[config.mk]
export PLATFORM = asap7
export DESIGN_NAME = pc_sequencer
export DESIGN_NICKNAME = d
export VERILOG_FILES = /design/src/rtl/pc_sequencer.sv
export SDC_FILE = /design/constraint.sdc
export NUM_CORES = 1
export LEC_CHECK = 0
export ABC_AREA = 1
export BUFFER_PORTS_ARGS = -buffer_cell BUFx2_ASAP7_75t_R
export CORE_UTILIZATION = 60
export CORNER = BC
export DETAILED_ROUTE_END_ITERATION = 7
export HOLD_SLACK_MARGIN = 6.0
export PLACE_DENSITY = 0.94
export SYNTH_ARGS = -nofsm -noshare
export SYNTH_HDL_FRONTEND = slang
export SYNTH_SLANG_ARGS = --single-unit
export TNS_END_PERCENT = 10
[constraint.sdc]
# times in ps, capacitances in fF
create_clock -name Clk -period 280 [get_ports Clk]
set_clock_uncertainty 5 [all_clocks]
set_input_delay 84 -clock Clk [delete_from_list [all_inputs] [get_ports Clk]]
set_output_delay 84 -clock Clk [all_outputs]
set_load 0.5 [all_outputs]
[src/rtl/pc_sequencer.sv]
// Program-counter sequencer: sequential advance, branch/call targets and a
// bounded circular return-address stack with sticky overflow/underflow flags.
module pc_sequencer #(
  parameter int unsigned      WIDTH    = 32,
  parameter int unsigned      STEP     = 4,
  parameter int unsigned      DEPTH    = 4,
  parameter logic [WIDTH-1:0] RESET_PC = '0
) (
  input  logic                       Clk,
  input  logic                       Reset,
  input  logic                       Stall,
  input  logic                       Branch,
  input  logic [WIDTH-1:0]           BranchTarget,
  input  logic                       Call,
  input  logic [WIDTH-1:0]           CallTarget,
  input  logic                       Ret,
  output logic [WIDTH-1:0]           PC,
  output logic [$clog2(DEPTH+1)-1:0] StackCount,
  output logic                       Overflow,
  output logic                       Underflow
);

  localparam int unsigned CW = $clog2(DEPTH + 1);
  localparam int unsigned PW = (DEPTH > 1) ? $clog2(DEPTH) : 1;

  logic [WIDTH-1:0] stack_mem [DEPTH];
  logic [PW-1:0]    wr_ptr;
  logic [PW-1:0]    wr_ptr_inc;
  logic [PW-1:0]    top_ptr;
  logic [PW-1:0]    ptr_next;
  logic [WIDTH-1:0] pc_seq;
  logic [WIDTH-1:0] pc_next;
  logic [CW-1:0]    count_next;
  logic             overflow_next;
  logic             underflow_next;
  logic             stack_full;
  logic             stack_empty;
  logic             push;

  always_comb begin
    pc_seq      = PC + WIDTH'(STEP);
    wr_ptr_inc  = (wr_ptr == PW'(DEPTH - 1)) ? '0 : wr_ptr + PW'(1);
    top_ptr     = (wr_ptr == '0) ? PW'(DEPTH - 1) : wr_ptr - PW'(1);
    stack_full  = (StackCount == CW'(DEPTH));
    stack_empty = (StackCount == '0);

    pc_next        = PC;
    count_next     = StackCount;
    ptr_next       = wr_ptr;
    overflow_next  = Overflow;
    underflow_next = Underflow;
    push           = 1'b0;

    if (!Stall) begin
      if (Ret) begin
        if (!stack_empty) begin
          pc_next    = stack_mem[top_ptr];
          count_next = StackCount - CW'(1);
          ptr_next   = top_ptr;
        end else begin
          pc_next        = pc_seq;
          underflow_next = 1'b1;
        end
      end else if (Call) begin
        // Pointer always advances; on a full stack this overwrites the oldest
        // entry while the count saturates at DEPTH.
        push     = 1'b1;
        ptr_next = wr_ptr_inc;
        pc_next  = CallTarget;
        if (stack_full) begin
          overflow_next = 1'b1;
        end else begin
          count_next = StackCount + CW'(1);
        end
      end else if (Branch) begin
        pc_next = BranchTarget;
      end else begin
        pc_next = pc_seq;
      end
    end
  end

  always_ff @(posedge Clk) begin
    if (Reset) begin
      PC         <= RESET_PC;
      StackCount <= '0;
      wr_ptr     <= '0;
      Overflow   <= 1'b0;
      Underflow  <= 1'b0;
    end else begin
      PC         <= pc_next;
      StackCount <= count_next;
      wr_ptr     <= ptr_next;
      Overflow   <= overflow_next;
      Underflow  <= underflow_next;
    end
  end

  always_ff @(posedge Clk) begin
    if (push && !Reset) begin
      stack_mem[wr_ptr] <= pc_seq;
    end
  end

endmodule

[After elaboration in Yosys (flattened, before gate mapping)]
Memories as Yosys holds them, arrays and structs flattened.
Cells that the tools add are included.
Storage, ports and cells
  flip-flop bits (word level): 39
  word-level logic and storage cells: 44
  bits in writable memories: 128
  memories: 1
Memory list
  stack_mem: depth 4, bits a word 32, read ports 1, clocked after memory_dff 0, write ports 1, RTL line 26  | logic [WIDTH-1:0] stack_mem [DEPTH];
Operators by class
  eq/ne operators: 4
  reductions and logical operators: 9
  add/subtract/negate cells: 5
  bitwise gates (word level): 2
  mux-type cells: 18
Operators by type and width (count)
  $mux W32: 4
  $add A32 B3 Y32 const B: 1
  $mux W3: 4
  $mux W2: 5
  $reduce_and A4 Y1: 2
  $reduce_and A3 Y1: 2
  $mux W1: 5
  $ne A2 B2 Y1 const B: 2
  $add A3 B1 Y3 const B: 1
  $eq A3 B3 Y1 const B: 1
  $logic_not A3 Y1: 1
  $sub A3 B1 Y3 const B: 1
  $add A2 B1 Y2 const B: 1
  $eq A2 B2 Y1 const B: 1
  $logic_not A2 Y1: 1
  $not A1 Y1: 2
  $reduce_bool A2 Y1: 1
  $sub A2 B1 Y2 const B: 1
  $logic_and A1 B1 Y1: 1
  $logic_not A1 Y1: 1

[Longest topological paths before layout]
Gate-level depths: netlist of the first run.
  word-level depth: 6
  gate-level depth with buffers: 9

[Worst setup path after synthesis of the first run]
Ideal clock, no wire load.
  kind: input-to-reg
  start: input Reset
  end: memory stack_mem[0][29]
  data arrival time: 216.8 ps
  path buffers: 3
  stages: 8
  path slack: 43.1 ps
  cells stage by stage: BUFx3 -> INVx2 -> AND3x4 -> BUFx3 -> AND2x4 -> BUFx3 -> NOR2x1 -> AOI21x1
Between the ends
  longest elaborated chain between the ends: 4
Ends and longest elaborated chain
  start, declared: RTL line 10  | input logic Reset,
  $logic_not A1 Y1: RTL line 100  | if (push && !Reset) begin
  $logic_and A1 B1 Y1: RTL line 100
  $mux W1: RTL line 100
  $mux W1 (implied by the code): RTL line 101  | stack_mem[wr_ptr] <= pc_seq;
  end, declared: RTL line 26
No other way between the ends.

[Worst setup path after layout of the first run]
  start: register PC[2]
  end: output PC[2]
RTL lines
  start, declared: RTL line 17  | output logic [WIDTH-1:0] PC,
  start signal, assigned: RTL line 91  | PC <= pc_next;
No word-level cell between the ends.

==> impl_metrics.toml, run 1 <==
[clock_network]
cts_setup_buffers = 0
cts_max_level = 4
clockBufferDepth = 2
ctsResizeCount = 0
clk_latency_ps = 65
clkSinkCount = 167
clk_pin_slew_ps = 14
postCtsHoldBufs = 0
cts_tree = "done"
cts-buffers-inserted = 17
cts_root_buf = "BUFx4"

[routing]
wl_um = 3010
wl_per_cell_um = 2.21
route.top_layer_used = "M5"
via_per_inst = 7.32
first_pass_iters = 4
drc = 0
ant_nets = 0
vias = 9994
drtIter0Drc = 220
dr_wl_m4_um = 372
wl_m3_um = 1520
wl_m2_um = 1020

[grt]
grt_max_degree = 35
track_usage_pct = 12.5
grt_pass1_vias = 9623
grt_pass1_wl_um = 4780
gr-total-overflow = 0

[layout]
final_common_cell = "INVx1"
mostFrequentLayoutCells = "INVx1 (213), DFFHQNx1 (167), NOR2x1 (144)"
fillers = 1043
drive_above_1_share_pct = 24.4
finalInstanceArea_um2 = 155
antennaDiodeCount = 0
area_growth_pct = 11.4
finalNetCount = 1311

[critical_path]
path_class = "flop to output pin"
start_kind = "flop"
cp_data_arrival_time_ps = 162
endpoint_kind = "output pin"
crit_fanout = 7
crit_required_ps = 191

[min_path]
min_path_type = "flop to flop"

[floorplan]
dieArea_um2 = 297
core_area_um2 = 229
die_height_um = 17.2
die_w_um = 17.2
row_count = 56
start_util_pct = 60.7
pin_count = 107

[pwr]
p_sw_share_pct = 32.9
clock_power_share_pct = 28.7
comb_power_share_pct = 26.2
p_per_area_nw_per_um2 = 19000
p_int_mw = 1.98
fin_total_pwr_mw = 2.95
p_leak_nw = 91.1
p_sw_mw = 0.972
p_seq_share_pct = 45.1
ir_drop_uv = 8170

[outcome]
status = "complete, no violations"

[synth]
synth_top_cell_by_area = "DFFHQNx1"
ys_seq_elements = 167
synth.avg_cell_area_um2 = 0.121
syn_area_um2 = 139
netlist_instances = 1150
ys_seq_area_share_pct = 35.0
yosys.cell_types.count = 34
ys_warn_count = 1
post-synth-top-area-fraction_pct = 35.0
async_flop_share_pct = 0
yosys-top-cells-area = "DFFHQNx1 (35%), NOR2x1 (9.1%), AOI21x1 (8.6%), INVx1 (6.7%), AO21x1 (6.2%)"
synth_nets = 1220
ys.flop_type = "DFFHQNx1"

[timing]
slew_viol_final = 0
fin_crit_sh_pct = 89.7
timing.slew.headroom_pct = 69.3
min_period_ps = 251
worst_pin_slew_ps = 98.2
setup-tns-final_ps = 0
fmaxAchievable_mhz = 3980
rsz0062_at_grt = "false"
hold_violations = 0
setup-violations-final = 0

[placed_design]
detailed_place_hpwl_um = 2180
io_buffers = 106
gp_congestion = 0.565
placed_cell_area_um2 = 149

[run]
cap_violations = 0
-- synth_stat cells, types with 24 or more instances --
cell and count:
AND2x2 34, AND3x1 27, AO21x1 99, AO22x1 24, AOI21x1 103, AOI22x1 40
BUFx2 50, DFFHQNx1 167, INVx1 213, NAND2x1 58, NOR2x1 144, OA21x2 45
OAI21x1 24
-- metal layers --
metal,up-vias,GRT usage (%)
M1,3884,-
M2,5324,27.6
M3,686,26.2
M4,100,3.32
M5,0,3.29
M6,0,0
M7,-,0
-- kinds of logic after synthesis --
logic type	synth area share, %
AO/OA/AOI/OAI	30.9
XOR/XNOR	1.74
AND/OR/NAND/NOR	21.7
flip-flops	35.0
buffers and inverters	10.7
-- power by group through the flow --
stage	logic (mW)	clock network [mW]	registers [mW]
4_1_cts	0.771	0.846	1.33
3_3_place_gp	0.750	0	1.35
6_report	0.774	0.848	1.33
2_1_floorplan	0.666	0	1.34
3_5_place_dp	0.765	0	1.36
5_1_grt	0.809	0.875	1.34
-- worst max-delay path: stages, from the launching register on --
cell	delay [ps]
DFFHQNx1	58
INVx1	22
BUFx2	17
-- path summary, 6_finish.rpt --
kind                                   start                          to  slack (ps)  cells past startpoint
setup reg to reg          PC[2]$_SDFFE_PP0N_  stack_mem[2][29]$_DFFE_PP_          49                      8
hold / removal    stack_mem[1][31]$_DFFE_PP_  stack_mem[1][31]$_DFFE_PP_          30                      1
hold reg to reg   stack_mem[1][31]$_DFFE_PP_  stack_mem[1][31]$_DFFE_PP_          30                      1
setup / recovery          PC[2]$_SDFFE_PP0N_                       PC[2]          29                      2
-- flip-flops by register name (all words and copies together) (netlist names) --
name,flops
stack_mem,128
Overflow,1
wr_ptr,2
PC,32
Underflow,1
StackCount,3
-- cell type report --
| class | instances | area, um^2 | share of cell area [%] |
|---|---|---|---|
| multi-input cells | 699 | 75.6 | 48.8 |
| well taps | 112 | 3.27 | 2.11 |
| repair buffers | 136 | 11.2 | 7.21 |
| clock inverters | 14 | 2.64 | 1.70 |
| inverters | 220 | 9.75 | 6.29 |
| clock buffers | 18 | 3.81 | 2.46 |
| flip-flops and latches | 167 | 48.7 | 31.4 |
-- metrics by stage --
step | setup slack (ps) | util, % | hold WS, ps | cells
global placement | 27.2 | 64.7 | 29.7 | 1334
finish | 28.9 | 67.5 | 30.1 | 1366
CTS | 27.9 | 67.5 | 29.7 | 1366
floorplan | 43.1 | - | 29.0 | 1150
global route | 20.7 | 67.5 | 27.9 | 1366
detailed placement | 23.5 | 64.7 | 30.2 | 1334
Note: power is estimated with default switching activity, not from simulation.
==> run 2, diff against run 1 <==
--- a/config.mk
+++ b/config.mk
@@ -6,12 +6,13 @@
 export NUM_CORES = 1
 export LEC_CHECK = 0
 export ABC_AREA = 1
-export BUFFER_PORTS_ARGS = -buffer_cell BUFx2_ASAP7_75t_R
+export BUFFER_PORTS_ARGS = -buffer_cell BUFx4_ASAP7_75t_R
 export CORE_UTILIZATION = 60
 export CORNER = BC
 export DETAILED_ROUTE_END_ITERATION = 7
 export HOLD_SLACK_MARGIN = 6.0
 export PLACE_DENSITY = 0.94
+export REMOVE_ABC_BUFFERS = 1
 export SYNTH_ARGS = -nofsm -noshare
 export SYNTH_HDL_FRONTEND = slang
 export SYNTH_SLANG_ARGS = --single-unit
==> run 2 against run 1 <==
Effect of this change: design area up 1.6%; total power up 1.4%; die area unchanged; global-route usage down 0.064 points; utilization up 1.1 points; critical path depth unchanged; worst setup slack worse by 3.5 ps; combinational power up 3.0%; first-iteration DRC count down 41%; via count up 0.42%.
==> impl_metrics.toml, run 2 (same netlist as run 1, synthesis figures left out) <==
[routing]
dr_wl_m4_um = 359
via_per_inst = 7.34
wl_m2_um = 1020
wl_m3_um = 1530
first_pass_iters = 4
vias = 10000
drc = 0
wl_per_cell_um = 2.20
ant_nets = 0
wl_um = 3000
drtIter0Drc = 129

[layout]
mostFrequentLayoutCells = "INVx1 (213), DFFHQNx1 (167), NOR2x1 (144)"
multi_input_comb_area_um2 = 75.6
area_growth_pct = 13.1
drive_above_1_share_pct = 24.5
fin_cells = 1367
largest_reg_flops = 128
final_common_cell = "INVx1"
fillers = 1033
top_regs = "stack_mem: 128 flops, PC: 32 flops, StackCount: 3 flops"
antennaDiodeCount = 0
top_register = "stack_mem"
finalNetCount = 1312
seqCellArea_um2 = 48.7

[grt]
grt_max_degree = 35
grt_pass1_wl_um = 4770
track_usage_pct = 12.4
gr-total-overflow = 0
grt_pass1_vias = 9670

[timing]
rsz0062_at_grt = "false"
timing.slew.headroom_pct = 75.7
slew_viol_final = 0
min_period_ps = 255
hold_violations = 0
fin_crit_sh_pct = 90.9
worst_pin_slew_ps = 77.8
setup-violations-final = 0
fmaxAchievable_mhz = 3930
hold_ws_ps = 30.5

[critical_path]
start_kind = "flop"
cp_num_buf_inv = 2
crit_fanout = 7
cpMaxStageDelayCell = "DFFHQNx1"
crit_required_ps = 191
cp_slowest_stage_delay_ps = 57
cp_data_arrival_time_ps = 166
worst_path_dominant_cell_family = "flip-flops"
endpoint_kind = "output pin"
path_class = "flop to output pin"
path_cells = "INVx1, BUFx4"

[floorplan]
die_w_um = 17.2
start_util_pct = 60.7
pin_count = 107
die_height_um = 17.2
dieArea_um2 = 297
row_count = 56
core_area_um2 = 229

[min_path]
min_path_type = "flop to flop"

[placed_design]
place_inst = 1335
io_buffers = 106
gp_congestion = 0.585
detailed_place_hpwl_um = 2130

[clock_network]
clockBufferDepth = 2
clkSinkCount = 167
cts-buffers-inserted = 17
postCtsHoldBufs = 0
ctsResizeCount = 0
clk_pin_slew_ps = 14
clk_latency_ps = 64
cts_root_buf = "BUFx4"
cts_max_level = 4
cts_tree = "done"
cts_setup_buffers = 0

[pwr]
p_per_area_nw_per_um2 = 19000
p_leak_nw = 94.2
p_sw_share_pct = 31.3
p_seq_share_pct = 44.4
comb_power_share_pct = 26.6
ir_drop_uv = 6840
p_sw_mw = 0.936
clock_power_share_pct = 29.0
p_int_mw = 2.06

[run]
cap_violations = 0

[outcome]
status = "complete, no violations"
[run 2: cell count changes in the layout (fill, tap and decap cells not counted), sizes merged]
| cell | previous run | this run |
|---|---|---|
| BUF | 154 | 160 |
| INV | 229 | 227 |
| CKINVDC | 5 | 2 |
[run 2: routing by layer]
metal,share of wire [%],global-route usage [%]
M4,12,2.73
M7,0,0
M3,51,26.6
M2,34,27.6
M6,0,0
M5,3.1,2.95
[run 2: stage by stage]
stage | utilization, % | worst slack (ps) | setup TNS [ps] | total power [mW] | area (um^2)
after floorplan | - | -70.9 | -3715 | 1.99 | 134
after global placement | 66.0 | 33.7 | 0 | 2.13 | 151
after detailed placement | 66.0 | 32.5 | 0 | 2.14 | 151
after CTS | 68.6 | 26.9 | 0 | 2.99 | 157
after global routing | 68.6 | 20.2 | 0 | 3.06 | 157
final | 68.6 | 25.4 | 0 | 2.99 | 157
[run 2: cell type report]
class	count	share of cell area, %
Inverter	220	6.20
Timing Repair Buffer	137	8.93
Multi-Input combinational cell	699	48.1
Clock buffer	23	2.94
Sequential cell	167	30.9
Clock inverter	9	0.862
Tap cell	112	2.08
[run 2: worst register-to-register path, stage delays in order (launching register included)]
cell and delay (ps):
DFFHQNx1 54, INVx1 20, NOR2x1 42, AND2x2 31, BUFx6f 24, NOR2x1 34, AOI21x1 13
[run 2: worst paths after layout]
kind / startpoint / endpoint / slack, ps / depth (start not counted)
setup / recovery: PC[2]$_SDFFE_PP0N_ / PC[2] / 25 / 2
hold / removal: stack_mem[2][31]$_DFFE_PP_ / stack_mem[2][31]$_DFFE_PP_ / 30 / 1
setup reg to reg: wr_ptr[0]$_SDFFE_PP0P_ / stack_mem[2][26]$_DFFE_PP_ / 44 / 6
hold reg to reg: stack_mem[2][31]$_DFFE_PP_ / stack_mem[2][31]$_DFFE_PP_ / 30 / 1
[run 2: power groups by stage]
stage / Sequential [mW] / Clock [mW] / Combinational (mW)
after floorplan: 1.34 / 0 / 0.645
after global placement: 1.35 / 0 / 0.773
after detailed placement: 1.36 / 0 / 0.786
after CTS: 1.33 / 0.865 / 0.794
after global routing: 1.34 / 0.892 / 0.834
final: 1.33 / 0.868 / 0.797
